`config.mk`:
```
export PLATFORM = asap7
export DESIGN_NAME = ncc_sequencer
export DESIGN_NICKNAME = d
export VERILOG_FILES = /design/src/rtl/ncc_sequencer.sv
export SDC_FILE = /design/constraint.sdc
export NUM_CORES = 1
export LEC_CHECK = 0
export BUFFER_PORTS_ARGS = -buffer_cell BUFx2_ASAP7_75t_R
export CAP_MARGIN = 20
export CORE_MARGIN = 2
export CORE_UTILIZATION = 30
export CORNER = WC
export CTS_CLUSTER_DIAMETER = 30
export DETAILED_ROUTE_END_ITERATION = 7
export PLACE_DENSITY_LB_ADDON = 0.12
export SLEW_MARGIN = 20
export SYNTH_ARGS = -nofsm -noshare
export SYNTH_HDL_FRONTEND = slang
export SYNTH_SLANG_ARGS = --single-unit
export TNS_END_PERCENT = 30
```
`constraint.sdc`:
```
# times in ps, capacitances in fF
create_clock -name clk -period 515 [get_ports clk]
set_clock_uncertainty 5 [all_clocks]
set_input_delay 25.75 -clock clk [delete_from_list [all_inputs] [get_ports clk]]
set_output_delay 25.75 -clock clk [all_outputs]
set_load 0.5 [all_outputs]
```
`src/rtl/ncc_sequencer.sv`:
```
// Control FSM for the 16x16 NCC PE grid: loads a 64-word descriptor, streams the window, tags results with their column.
// Latency: load strobes are combinational with the accepting handshake; result_valid/result_col appear 1 cycle after the accepting beat.
// Backpressure: ready is a pure function of state; a low valid freezes all counters and strobes (the grid holds).
// Ports: clk/rst (sync, active-high); start; desc_valid/desc_ready; win_valid/win_ready;
//        load_desc_now/load_row/load_col_group; load_win_reg/load_acc_sum_reg;
//        result_valid/result_col; busy; done.
module ncc_sequencer #(
  parameter int ROWS       = 16,
  parameter int COL_GROUPS = 4,
  parameter int WIN_WIDTH  = 640,
  parameter int PIPE_DEPTH = 16
) (
  input  logic                         clk,
  input  logic                         rst,
  input  logic                         start,
  input  logic                         desc_valid,
  output logic                         desc_ready,
  input  logic                         win_valid,
  output logic                         win_ready,
  output logic                         load_desc_now,
  output logic [ROWS-1:0]              load_row,
  output logic [COL_GROUPS-1:0]        load_col_group,
  output logic                         load_win_reg,
  output logic                         load_acc_sum_reg,
  output logic                         result_valid,
  output logic [$clog2(WIN_WIDTH)-1:0] result_col,
  output logic                         busy,
  output logic                         done
);

  localparam int RW = $clog2(ROWS);
  localparam int GW = $clog2(COL_GROUPS);
  localparam int BW = $clog2(WIN_WIDTH + 1);
  localparam int CW = $clog2(WIN_WIDTH);

  localparam logic [1:0] S_IDLE      = 2'd0;
  localparam logic [1:0] S_DESC_LOAD = 2'd1;
  localparam logic [1:0] S_SCAN      = 2'd2;
  localparam logic [1:0] S_DONE      = 2'd3;

  localparam logic [ROWS-1:0]       ROW_ONE = {{(ROWS-1){1'b0}}, 1'b1};
  localparam logic [COL_GROUPS-1:0] GRP_ONE = {{(COL_GROUPS-1){1'b0}}, 1'b1};

  logic [1:0]    state;
  logic [RW-1:0] row_cnt;
  logic [GW-1:0] grp_cnt;
  logic [BW-1:0] beat_cnt;

  logic desc_acc;
  logic win_acc;
  logic last_grp;
  logic last_word;
  logic last_beat;
  logic beat_has_result;

  assign desc_ready = (state == S_DESC_LOAD);
  assign win_ready  = (state == S_SCAN);
  assign busy       = (state != S_IDLE);
  assign done       = (state == S_DONE);

  assign desc_acc = desc_valid && desc_ready;
  assign win_acc  = win_valid && win_ready;

  assign last_grp  = (grp_cnt == GW'(COL_GROUPS - 1));
  assign last_word = last_grp && (row_cnt == RW'(ROWS - 1));
  assign last_beat = (beat_cnt == BW'(WIN_WIDTH - 1));

  // The PE chain needs PIPE_DEPTH beats before its first accumulator is
  // meaningful, so beats 0..PIPE_DEPTH-2 only prime the chain.
  assign beat_has_result = (beat_cnt >= BW'(PIPE_DEPTH - 1));

  assign load_desc_now    = desc_acc;
  assign load_row         = desc_acc ? (ROW_ONE << row_cnt) : '0;
  assign load_col_group   = desc_acc ? (GRP_ONE << grp_cnt) : '0;
  assign load_win_reg     = win_acc;
  assign load_acc_sum_reg = win_acc;

  always_ff @(posedge clk) begin
    if (rst) begin
      state        <= S_IDLE;
      row_cnt      <= '0;
      grp_cnt      <= '0;
      beat_cnt     <= '0;
      result_valid <= 1'b0;
      result_col   <= '0;
    end else begin
      result_valid <= 1'b0;
      case (state)
        S_IDLE: begin
          if (start) state <= S_DESC_LOAD;
        end
        S_DESC_LOAD: begin
          if (desc_acc) begin
            if (last_grp) begin
              grp_cnt <= '0;
              // Explicit wrap keeps the counters at 0 for the next match
              // even if ROWS is not a power of two.
              row_cnt <= last_word ? '0 : row_cnt + RW'(1);
            end else begin
              grp_cnt <= grp_cnt + GW'(1);
            end
            if (last_word) state <= S_SCAN;
          end
        end
        S_SCAN: begin
          if (win_acc) begin
            if (beat_has_result) begin
              result_valid <= 1'b1;
              result_col   <= CW'(beat_cnt - BW'(PIPE_DEPTH - 1));
            end
            if (last_beat) begin
              beat_cnt <= '0;
              state    <= S_DONE;
            end else begin
              beat_cnt <= beat_cnt + BW'(1);
            end
          end
        end
        default: begin
          state <= S_IDLE;
        end
      endcase
    end
  end

endmodule

```
`asap7_excerpts/config.mk`:
```
# Excerpt of asap7/config.mk
# The design's config.mk overrides what is set with ?=.
export DONT_USE_CELLS          = *x1p*_ASAP7* *xp*_ASAP7*
export DONT_USE_CELLS          += SDF* ICG*
export IO_PLACER_H             ?= M4
export IO_PLACER_V             ?= M5
export MIN_ROUTING_LAYER       ?= M2
export MIN_CLK_ROUTING_LAYER   ?= M4
export MAX_ROUTING_LAYER       ?= M7
```
`asap7_excerpts/tech.lef`:
```
# Excerpt of asap7/lef/asap7_tech_1x_201209.lef
LAYER M1
  TYPE ROUTING ;
  DIRECTION VERTICAL ;
  PITCH 0.036 ;
  WIDTH 0.018 ;
END M1
LAYER M2
  TYPE ROUTING ;
  DIRECTION HORIZONTAL ;
  WIDTH 0.018 ;
  PITCH 0.045 0.036 ;
END M2
LAYER M3
  TYPE ROUTING ;
  DIRECTION VERTICAL ;
  PITCH 0.036 ;
  WIDTH 0.018 ;
END M3
LAYER M4
  TYPE ROUTING ;
  DIRECTION HORIZONTAL ;
  PITCH 0.048 ;
  WIDTH 0.024 ;
END M4
LAYER M5
  TYPE ROUTING ;
  DIRECTION VERTICAL ;
  PITCH 0.048 ;
  WIDTH 0.024 ;
END M5
LAYER M6
  TYPE ROUTING ;
  DIRECTION HORIZONTAL ;
  PITCH 0.064 ;
  WIDTH 0.032 ;
END M6
LAYER M7
  TYPE ROUTING ;
  DIRECTION VERTICAL ;
  PITCH 0.064 ;
  WIDTH 0.032 ;
  TYPE ROUTING ;
  DIRECTION VERTICAL ;
END M7
# Excerpt of asap7/lef/asap7sc7p5t_28_R_1x_220121a.lef
SITE asap7sc7p5t
  CLASS CORE ;
  SIZE 0.054 BY 0.270 ;
END asap7sc7p5t
```
`asap7_excerpts/setRC.tcl`:
```
# Excerpt of asap7/setRC.tcl
# kohm/um and fF/um, for estimates until the routed wires are extracted.
set_layer_rc -layer M2 -resistance 4.62311E-02 -capacitance 1.84542E-01
set_layer_rc -layer M3 -resistance 3.63251E-02 -capacitance 1.53955E-01
set_layer_rc -layer M4 -resistance 2.03083E-02 -capacitance 1.89434E-01
set_layer_rc -layer M5 -resistance 1.93005E-02 -capacitance 1.71593E-01
set_layer_rc -layer M6 -resistance 1.18619E-02 -capacitance 1.76146E-01
set_layer_rc -layer M7 -resistance 1.25311E-02 -capacitance 1.47030E-01
set_wire_rc -signal -resistance 3.23151E-02 -capacitance 1.73323E-01
set_wire_rc -clock -resistance 5.13971E-02 -capacitance 1.44549E-01
```
`asap7_excerpts/cells.lib`:
```
/* Parts of the Liberty data used for synthesis and timing (excerpt, values as in the source). It
   holds, for a selection of cell families, the type with the most total area after synthesis (run
   1). It also covers part of the worst setup path after layout (run 1). Delay tables are given for
   some arcs of that path, cut to the rows and columns near its slews and loads. All files have the
   units and conditions of the first. Other cells, attributes and tables are omitted. */
/* asap7/lib/NLDM/asap7sc7p5t_INVBUF_RVT_SS_nldm_220122.lib.gz */
library (asap7sc7p5t_INVBUF_RVT_SS_nldm_211120) {
  delay_model : table_lookup;
  capacitive_load_unit (1,ff);
  leakage_power_unit : "1pW";
  time_unit : "1ps";
  voltage_unit : "1V";
  input_threshold_pct_fall : 50;
  input_threshold_pct_rise : 50;
  nom_temperature : 100;
  nom_voltage : 0.63;
  output_threshold_pct_fall : 50;
  output_threshold_pct_rise : 50;
  slew_lower_threshold_pct_fall : 10;
  slew_lower_threshold_pct_rise : 10;
  slew_upper_threshold_pct_fall : 90;
  slew_upper_threshold_pct_rise : 90;
  operating_conditions (PVT_0P63V_100C) {
    process : 1;
    temperature : 100;
    voltage : 0.63;
  }
  lu_table_template (delay_template_7x7_x1) {
    variable_1 : input_net_transition;
    variable_2 : total_output_net_capacitance;
  }
  cell (BUFx2_ASAP7_75t_R) {
    area : 0.0729;
    pin (Y) {
      direction : output;
      function : "A";
      max_capacitance : 92.16;
      timing () {
        related_pin : "A";
        timing_sense : positive_unate;
        timing_type : combinational;
        cell_rise (delay_template_7x7_x1) {
          index_1 ("20, 40");
          index_2 ("1.44, 2.88, 5.76");
          values ( \
            "29.897, 35.1704, 44.8399", \
            "36.702, 41.9959, 51.6744" \
          );
        }
      }
    }
    pin (A) {
      direction : input;
      capacitance : 0.5065;
    }
  }
  cell (INVx1_ASAP7_75t_R) {
    area : 0.04374;
    pin (Y) {
      direction : output;
      function : "!A";
      max_capacitance : 46.08;
      timing () {
        related_pin : "A";
        timing_sense : negative_unate;
        timing_type : combinational;
        cell_rise (delay_template_7x7_x1) {
          index_1 ("40, 80");
          index_2 ("2.88, 5.76, 11.52");
          values ( \
            "36.9058, 55.3468, 92.0173", \
            "49.924, 70.5385, 107.323" \
          );
        }
      }
    }
    pin (A) {
      direction : input;
      capacitance : 0.578766;
    }
  }
}
/* asap7/lib/NLDM/asap7sc7p5t_SEQ_RVT_SS_nldm_220123.lib */
library (asap7sc7p5t_SEQ_RVT_SS_nldm_220123) {
  lu_table_template (delay_template_7x7) {
    variable_1 : input_net_transition;
    variable_2 : total_output_net_capacitance;
  }
  cell (DFFHQNx1_ASAP7_75t_R) {
    area : 0.2916;
    leakage_power () {
      value : 3148.24;
    }
    pin (QN) {
      direction : output;
      function : "IQN";
      max_capacitance : 46.08;
      timing () {
        related_pin : "CLK";
        timing_sense : non_unate;
        timing_type : rising_edge;
        cell_fall (delay_template_7x7) {
          index_1 ("40, 80");
          index_2 ("2.88, 5.76, 11.52");
          values ( \
            "102.591, 121.647, 152.842", \
            "113.216, 132.27, 163.476" \
          );
        }
      }
    }
    pin (CLK) {
      direction : input;
      capacitance : 0.446638;
    }
    pin (D) {
      direction : input;
      capacitance : 0.524726;
    }
    ff (IQN,IQNN) {
      clocked_on : "CLK";
      next_state : "!D";
    }
  }
}
/* asap7/lib/NLDM/asap7sc7p5t_SIMPLE_RVT_SS_nldm_211120.lib.gz */
library (asap7sc7p5t_SIMPLE_RVT_SS_nldm_211120) {
  lu_table_template (delay_template_7x7_x1) {
    variable_1 : input_net_transition;
    variable_2 : total_output_net_capacitance;
  }
  cell (AND2x2_ASAP7_75t_R) {
    area : 0.08748;
    leakage_power () {
      value : 2258.46;
    }
    pin (Y) {
      direction : output;
      function : "(A * B)";
      max_capacitance : 92.16;
    }
    pin (A) {
      direction : input;
      capacitance : 0.447496;
    }
    pin (B) {
      direction : input;
      capacitance : 0.490388;
    }
  }
  cell (AND3x1_ASAP7_75t_R) {
    area : 0.08748;
    pin (Y) {
      direction : output;
      function : "(A * B * C)";
      max_capacitance : 46.08;
      timing () {
        related_pin : "C";
        timing_sense : positive_unate;
        timing_type : combinational;
        cell_rise (delay_template_7x7_x1) {
          index_1 ("40, 80, 160");
          index_2 ("0.72, 1.44, 2.88, 5.76");
          values ( \
            "41.2338, 47.1267, 57.3482, 76.3289", \
            "47.3412, 53.3992, 63.8947, 83.0765", \
            "56.6691, 63.0106, 73.7099, 93.0475" \
          );
        }
      }
    }
    pin (A) {
      direction : input;
      capacitance : 0.548668;
    }
    pin (B) {
      direction : input;
      capacitance : 0.511133;
    }
    pin (C) {
      direction : input;
      capacitance : 0.510343;
    }
  }
  cell (AND3x2_ASAP7_75t_R) {
    area : 0.10206;
    pin (Y) {
      direction : output;
      function : "(A * B * C)";
      max_capacitance : 92.16;
      timing () {
        related_pin : "A";
        timing_sense : positive_unate;
        timing_type : combinational;
        cell_rise (delay_template_7x7_x1) {
          index_1 ("20, 40, 80, 160");
          index_2 ("2.88, 5.76, 11.52");
          values ( \
            "49.9639, 61.0295, 80.6889", \
            "56.2925, 67.3672, 86.9997", \
            "67.3084, 78.4107, 98.093", \
            "83.1626, 94.417, 114.356" \
          );
        }
      }
    }
    pin (A) {
      direction : input;
      capacitance : 0.548068;
    }
    pin (B) {
      direction : input;
      capacitance : 0.509482;
    }
    pin (C) {
      direction : input;
      capacitance : 0.542222;
    }
  }
  cell (OR3x1_ASAP7_75t_R) {
    area : 0.08748;
    leakage_power () {
      value : 1201.74;
    }
    pin (Y) {
      direction : output;
      function : "(A) + (B) + (C)";
      max_capacitance : 46.08;
    }
    pin (A) {
      direction : input;
      capacitance : 0.549179;
    }
    pin (B) {
      direction : input;
      capacitance : 0.510903;
    }
    pin (C) {
      direction : input;
      capacitance : 0.511424;
    }
  }
}
```
* Use of the excerpt's cells after synthesis (run 1)
** Cells by type
- DFFHQNx1 :: number 29, total area 8.456 um^2
- AND2x2 :: number 19, total area 1.662 um^2
- AND3x1 :: number 19, total area 1.662 um^2
- OR3x1 :: number 18, total area 1.575 um^2
- INVx1 :: number 25, total area 1.094 um^2
- BUFx2 :: number 14, total area 1.021 um^2
- other types (26) :: number 96, total area 10.950 um^2
- total :: number 220, total area 26.419 um^2

* Cell delays on the worst setup path of the routed design (run 1)
Extracted parasitics: loads include the wires, and delays are computed at the effective capacitance, not at the whole load.
** Launch
- Path type :: flip-flop to output port
- Launch clock arrival :: 73.9 ps
** Arc by arc
- DFFHQNx1 :: timing arc CLK->QN, edge in and out rise->fall, input wire delay 0.0 ps, input transition 45.4 ps, fanout 6, output load 4.40 fF, arc delay 113.9 ps
- INVx1 :: timing arc A->Y, edge in and out fall->rise, input wire delay 0.4 ps, input transition 72.0 ps, fanout 6, output load 3.57 fF, arc delay 52.0 ps
- AND3x2 :: timing arc A->Y, edge in and out rise->rise, input wire delay 0.1 ps, input transition 67.4 ps, fanout 13, output load 8.38 fF, arc delay 82.9 ps
- AND3x1 :: timing arc C->Y, edge in and out rise->rise, input wire delay 1.6 ps, input transition 75.7 ps, fanout 4, output load 2.35 fF, arc delay 59.3 ps
- AND3x1 :: timing arc C->Y, edge in and out rise->rise, input wire delay 0.2 ps, input transition 44.6 ps, fanout 1, output load 0.61 fF, arc delay 41.0 ps
- BUFx2 :: timing arc A->Y, edge in and out rise->rise, input wire delay 0.1 ps, input transition 21.1 ps, fanout 1, output load 0.80 fF, arc delay 27.9 ps
** At the end point
- Data arrival time :: 453.5 ps
- Required time :: 484.2 ps
- Setup slack :: 30.8 ps

==> out/metrics.cfg, run 1 <==
[run_status]
status = finished, final reports clean

[drt]
first_pass_iters = 3
vias_per_cell = 6.00
drtIter0Drc = 71
wl_per_cell_um = 1.73
num_vias = 1920
m4_length_um = 37
wl_m3_um = 246
routed_wl_um = 554
drc_errors = 0
detail-route-antenna-nets = 0
wl_m2_um = 246

[critical_path]
path_delay_family = simple AND/OR/NAND/NOR gates
worstSetupStartpointType = flop
critical_path.max_fanout = 13
slowest_delay_ps = 114
critPathMostFrequentCell = AND3x1
cp.arrival_ps = 453
path_class = reg2out
cpMaxStageDelayCell = DFFHQNx1
crit_chain = INVx1 -> AND3x2 -> AND3x1 -> AND3x1 -> BUFx2
cp.required_ps = 484
path_buf_inv = 2
end_kind = output port

[synth]
syn-cell-area_um2 = 26.4
seq_area_frac_synth = 0.320
ys_ff_latch = 29
yosysUniqueCellTypes = 32
synth-async-reset-ratio = 0
syn_inst = 220
syn_avg_cell_area_um2 = 0.120
synth_top_flop_cell = DFFHQNx1
ys_warn_count = 1
syn_nets = 225

[power]
ir_drop_uv = 997
powerDensity_mw_per_mm2 = 3160
p_leak_uw = 0.447

[sta]
fmax_ghz = 2.07
hold_ws_ps = 2.66
drv_slew = 0
min_period_ps = 484
finalHoldViolCount = 0
fin_tns_setup_ps = 0
timing.final.crit_share = 0.940
worstMarginPinSlew_ps = 130
rsz0062_at_grt = false
finalSetupViolCount = 0
relSlewSlack = 0.593

[cts]
cts_buffers = 5
cts.path.max_buffers = 2
clk_latency_ps = 75
cts.sinks = 29
cts_tree = built
clock_tree.root_cell = BUFx2
h-tree-depth = 2
clk_pin_slew_ps = 47

[floorplanning]
io_pins = 43
coreArea_um2 = 85.3
die_w_um = 13.4
rows = 34
dieArea_um2 = 179
start_util = 0.310
die_y_um = 13.4

[layout]
finalInstanceArea_um2 = 30.5
nFillCells = 462
nets = 256
diodes = 0
layout-drive-gt1-share = 0.437
areaGrowthSynthToFinish_pct = 15.3
instances_no_fill = 320

[place]
gp_congestion = 0.543
port-buffer-count = 42
dp.cells = 310
dp_hpwl_um = 430
postPlaceCellArea_um2 = 29.5

[job]
cap_violations = 0

[global_route]
gr-total-overflow = 0
grt.total_usage = 0.0376
grt_pass1_vias = 1763
grt_max_degree = 23
grt_first_pass_wirelength_um = 882

[worst_hold_path]
hold_class = in2reg

[worst reg2reg max path: cells and delay by family (launching register included)]
| family | cells | stage delay, ps |
|---|---|---|
| flip-flops | 1 | 138 |
| AO/OA/AOI/OAI | 1 | 63 |
| AND/OR/NAND/NOR | 2 | 191 |
| buffers and inverters | 1 | 28 |
[per-layer routing]
metal  vias to the layer above  share of wire  global-route usage
M5                           0          0.042              0.0111
M4                          28          0.067              0.0154
M6                           0              0                   0
M3                          85           0.44              0.0670
M1                         800              -                   -
M2                        1007           0.44              0.0898
M7                           -              0                   0
[state kept, by name (all words and copies together), names as in the netlist]
signal        flops
result_col       10
beat_cnt         10
grp_cnt           2
result_valid      1
row_cnt           4
state             2
[synthesized netlist by cell type (2+ instances only)]
cell | n | area [um2]
OA211x2 | 6 | 0.700
DFFHQNx1 | 29 | 8.46
AND5x1 | 3 | 0.350
NAND2x1 | 6 | 0.525
OR3x1 | 18 | 1.57
AO32x1 | 2 | 0.233
AO21x1 | 6 | 0.525
OR4x1 | 3 | 0.306
NOR2x1 | 5 | 0.437
AND4x2 | 2 | 0.233
INVx1 | 25 | 1.09
XNOR2x2 | 4 | 0.642
OR5x1 | 2 | 0.233
BUFx3 | 5 | 0.437
AND2x2 | 19 | 1.66
AND3x1 | 19 | 1.66
OA21x2 | 9 | 0.919
BUFx6f | 6 | 0.875
OAI21x1 | 12 | 1.40
AND4x1 | 6 | 0.612
XOR2x2 | 2 | 0.321
AOI211x1 | 4 | 0.700
BUFx2 | 14 | 1.02
OR2x2 | 5 | 0.437
[where the power goes]
group | switching, uW | leakage [uW] | total, uW | internal [uW]
registers | 0.500 | 0.0732 | 53.0 | 52.5
logic | 2.38 | 0.361 | 5.06 | 2.31
clock network | 18.6 | 0.0127 | 38.2 | 19.5
[kinds of logic (layout without fill, tap and decap cells)]
logic type,count (synthesis),after routing,synth area share
buf+inv,52,84,0.135
xor+xnor,7,7,0.0430
simple gates,91,91,0.320
flops,29,29,0.320
compound gates,41,41,0.182
[final cells by class]
| cell class | instances | area, um2 | share of cell area |
|---|---|---|---|
| Inverter | 27 | 1.24 | 0.0407 |
| Timing Repair Buffer | 49 | 3.59 | 0.118 |
| Clock buffer | 8 | 0.802 | 0.0263 |
| Tap cell | 68 | 1.98 | 0.0651 |
| Sequential cell | 29 | 8.46 | 0.278 |
| Multi-Input combinational cell | 139 | 14.4 | 0.473 |
[per-stage QoR]
stage / util / worst slack (ps) / power [uW]
4_1_cts: 0.357 / 3.06 / 97.1
6_report: 0.357 / 30.8 / 96.3
3_5_place_dp: 0.346 / 94.0 / 60.2
3_3_place_gp: 0.346 / 92.0 / 60.3
2_1_floorplan: - / 116 / 59.1
5_1_grt: 0.357 / 6.98 / 99.2
[layout by cell type (no fill, tap or decap), types with 3 or more instances in the layout]
| cell | count |
|---|---|
| INVx1 | 25 |
| DFFHQNx1 | 29 |
| AND2x2 | 19 |
| AOI211x1 | 4 |
| OAI21x1 | 12 |
| XNOR2x2 | 4 |
| OR4x1 | 3 |
| NOR2x1 | 5 |
| OR2x2 | 5 |
| OA21x2 | 9 |
| AND4x1 | 6 |
| NAND2x1 | 6 |
| AND3x1 | 18 |
| AO21x1 | 6 |
| AND5x1 | 3 |
| OA211x2 | 6 |
| BUFx2 | 53 |
| OR3x1 | 18 |
[what timing repair did]
item / in CTS / in global routing
endpoints found under the setup margin: 0 / 12
hold buffers: 2 / 0
gates resized for setup: 0 / 1
endpoints found under the hold margin: 2 / 0
setup buffers: 0 / 0
[worst paths after layout]
check                                   from                    endpoint  slack, ps  depth (start not counted)
setup reg to reg       state[1]$_SDFFE_PP0P_       state[0]$_SDFFE_PP0P_         88                          4
hold / removal                           rst  result_col[9]$_SDFFE_PP0P_          3                          3
setup / recovery       state[0]$_SDFFE_PP0P_                 load_row[4]         31                          5
hold reg to reg   result_col[9]$_SDFFE_PP0P_  result_col[9]$_SDFFE_PP0P_         88                          3
Power figures use the tool's default switching activity.
==> run 2: changes to the inputs <==
--- a/config.mk
+++ b/config.mk
@@ -5,13 +5,13 @@
 export SDC_FILE = /design/constraint.sdc
 export NUM_CORES = 1
 export LEC_CHECK = 0
-export BUFFER_PORTS_ARGS = -buffer_cell BUFx2_ASAP7_75t_R
 export CAP_MARGIN = 20
 export CORE_MARGIN = 2
 export CORE_UTILIZATION = 30
 export CORNER = WC
 export CTS_CLUSTER_DIAMETER = 30
 export DETAILED_ROUTE_END_ITERATION = 7
+export DONT_BUFFER_PORTS = 1
 export PLACE_DENSITY_LB_ADDON = 0.12
 export SLEW_MARGIN = 20
 export SYNTH_ARGS = -nofsm -noshare
==> run 2 against run 1 <==
  * Global-route usage about the same
  * Routed wire length up 2.3%
  * Count of clock-buffer cells in the layout down 1
  * Via count down 4.6%
  * Total power down 9.9%
  * Sequential power about the same
  * Non-clock buffer count down 37
  * Sequential share of layout area up 3.0 points
  * Combinational power down 20%
  * Sequential cell count unchanged
==> out/metrics.cfg, run 2 (synthesis results as in run 1) <==
[layout]
reg_top3 = beat_cnt: 10 flops, result_col: 10 flops, row_cnt: 4 flops
finalInstanceArea_um2 = 27.5  ; -9.7%
areaGrowthSynthToFinish_pct = 4.14
nFillCells = 412  ; -11%
ff_latch_area_um2 = 8.46  ; unchanged
multi_input_area_um2 = 14.4  ; unchanged
nets = 219  ; -14%
instances_no_fill = 282  ; -12%
final_common_cell = DFFHQNx1
fin_util = 0.323  ; -0.0347
layout_common_cells = DFFHQNx1 (29), INVx1 (25), AND2x2 (19)
diodes = 0  ; unchanged
layout-drive-gt1-share = 0.336  ; -0.100

[critical_path]
cp.required_ps = 484  ; about the same
end_kind = output port
cpMaxStageDelayCell = DFFHQNx1
cp.arrival_ps = 431  ; -22 ps
critPathMostFrequentCell = AND3x1
worstSetupStartpointType = flop
crit_chain = INVx1 -> AND3x2 -> AND3x1 -> AND3x1
critical_path.max_fanout = 13  ; unchanged
slowest_delay_ps = 113  ; about the same
path_class = reg2out

[place]
gp_congestion = 0.533  ; -1.9%
port-buffer-count = 0  ; -100%
dp_hpwl_um = 429  ; -0.26%
postPlaceCellArea_um2 = 26.6  ; -9.9%
dp.cells = 270  ; -13%

[sta]
fin_tns_setup_ps = 0  ; unchanged
worstMarginPinSlew_ps = 147  ; +16.9 ps
finalSetupViolCount = 0  ; unchanged
relSlewSlack = 0.540  ; -0.0529
hold_ws_ps = 5.93  ; +3.26 ps
fmax_ghz = 2.16  ; +4.8%
min_period_ps = 462  ; -22.2 ps
drv_slew = 0  ; unchanged
rsz0062_at_grt = false
timing.final.crit_share = 0.897  ; -0.0431
finalHoldViolCount = 0  ; unchanged

[floorplanning]
start_util = 0.310  ; unchanged
die_w_um = 13.4  ; unchanged
coreArea_um2 = 85.3  ; unchanged
io_pins = 43  ; unchanged
rows = 34  ; unchanged
dieArea_um2 = 179  ; unchanged
die_y_um = 13.4  ; unchanged

[run_status]
status = finished, final reports clean

[cts]
cts_tree = built
clock_tree.root_cell = BUFx2
cts_setup_buffers = 0  ; unchanged
cts.path.max_buffers = 2  ; unchanged
cts_buffers = 5  ; unchanged
clk_latency_ps = 74  ; about the same
h-tree-depth = 2  ; unchanged
clk_pin_slew_ps = 45  ; -2 ps
cts.sinks = 29  ; unchanged

[drt]
vias_per_cell = 6.50  ; +8.3%
wl_per_cell_um = 2.01  ; +16%
detail-route-antenna-nets = 0  ; unchanged
wl_m3_um = 246  ; unchanged
m4_length_um = 54  ; +46%
routed_wl_um = 567  ; +2.3%
num_vias = 1832  ; -4.6%
first_pass_iters = 2  ; -1
wl_m2_um = 238  ; -3.3%
drtIter0Drc = 23  ; -68%
drc_errors = 0  ; unchanged

[job]
cap_violations = 0  ; unchanged

[global_route]
gr-total-overflow = 0  ; unchanged
grt_first_pass_wirelength_um = 856  ; -2.9%
grt_pass1_vias = 1634  ; -7.3%
grt.total_usage = 0.0376  ; +0.0000723
grt_max_degree = 23  ; unchanged

[power]
powerDensity_mw_per_mm2 = 3150  ; -0.24%
p_leak_uw = 0.365  ; -18%
ir_drop_uv = 746  ; -25%

[worst_hold_path]
hold_class = in2reg

[run 2: cell count changes in the layout (fill, tap and decap cells not counted)]
cell,before,now
BUFx2,53,18
BUFx10,1,0
BUFx3,1,0
BUFx4f,2,1
[run 2: worst max-delay path, delay by kind of cell, from the launching register on]
| family | cells | cell delay [ps] |
|---|---|---|
| buf+inv | 1 | 53 |
| simple gates | 3 | 189 |
| flops | 1 | 113 |
[run 2: path summary, 6_finish.rpt]
path | start | endpoint | slack, ps | cells past startpoint
setup reg to reg | state[0]$_SDFFE_PP0P_ | result_col[9]$_SDFFE_PP0P_ | 71 | 6
hold / removal | rst | result_col[8]$_SDFFE_PP0P_ | 6 | 3
setup / recovery | state[0]$_SDFFE_PP0P_ | load_row[8] | 53 | 4
hold reg to reg | result_col[2]$_SDFFE_PP0P_ | result_col[2]$_SDFFE_PP0P_ | 95 | 2
[run 2: final cells by class]
class / count / area share
Multi-Input combinational cell: 139 / 0.524
Inverter: 27 / 0.0450
Clock buffer: 7 / 0.0201
Sequential cell: 29 / 0.307
Tap cell: 68 / 0.0721
Timing Repair Buffer: 12 / 0.0318
[run 2: per-layer routing]
metal | global-route usage | vias up | part of all wire
M7 | 0 | - | 0
M2 | 0.0799 | 981 | 0.42
M5 | 0.0126 | 0 | 0.049
M3 | 0.0697 | 97 | 0.43
M6 | 0 | 0 | 0
M4 | 0.0221 | 30 | 0.095
M1 | - | 724 | -
[run 2: stage by stage]
stage | setup slack, ps | power, uW
CTS | 22.7 | 87.3
finish | 52.9 | 86.7
floorplan | 116 | 59.1
global placement | 88.1 | 58.8
global route | 23.2 | 89.3
detailed placement | 80.3 | 58.8
[run 2: where the power goes]
| part | total [uW] | switching (uW) | internal, uW |
|---|---|---|---|
| Clock | 29.6 | 17.6 | 11.9 |
| Combinational | 4.05 | 2.14 | 1.62 |
| Sequential | 53.1 | 0.499 | 52.5 |
| Total | 86.7 | 20.3 | 66.1 |
[run 2: what timing repair did]
item                       in CTS  in global routing
hold buffers                    5                  0
setup endpoints to repair       0                  3
gates resized for setup         0                  1
hold endpoints to repair       10                  0
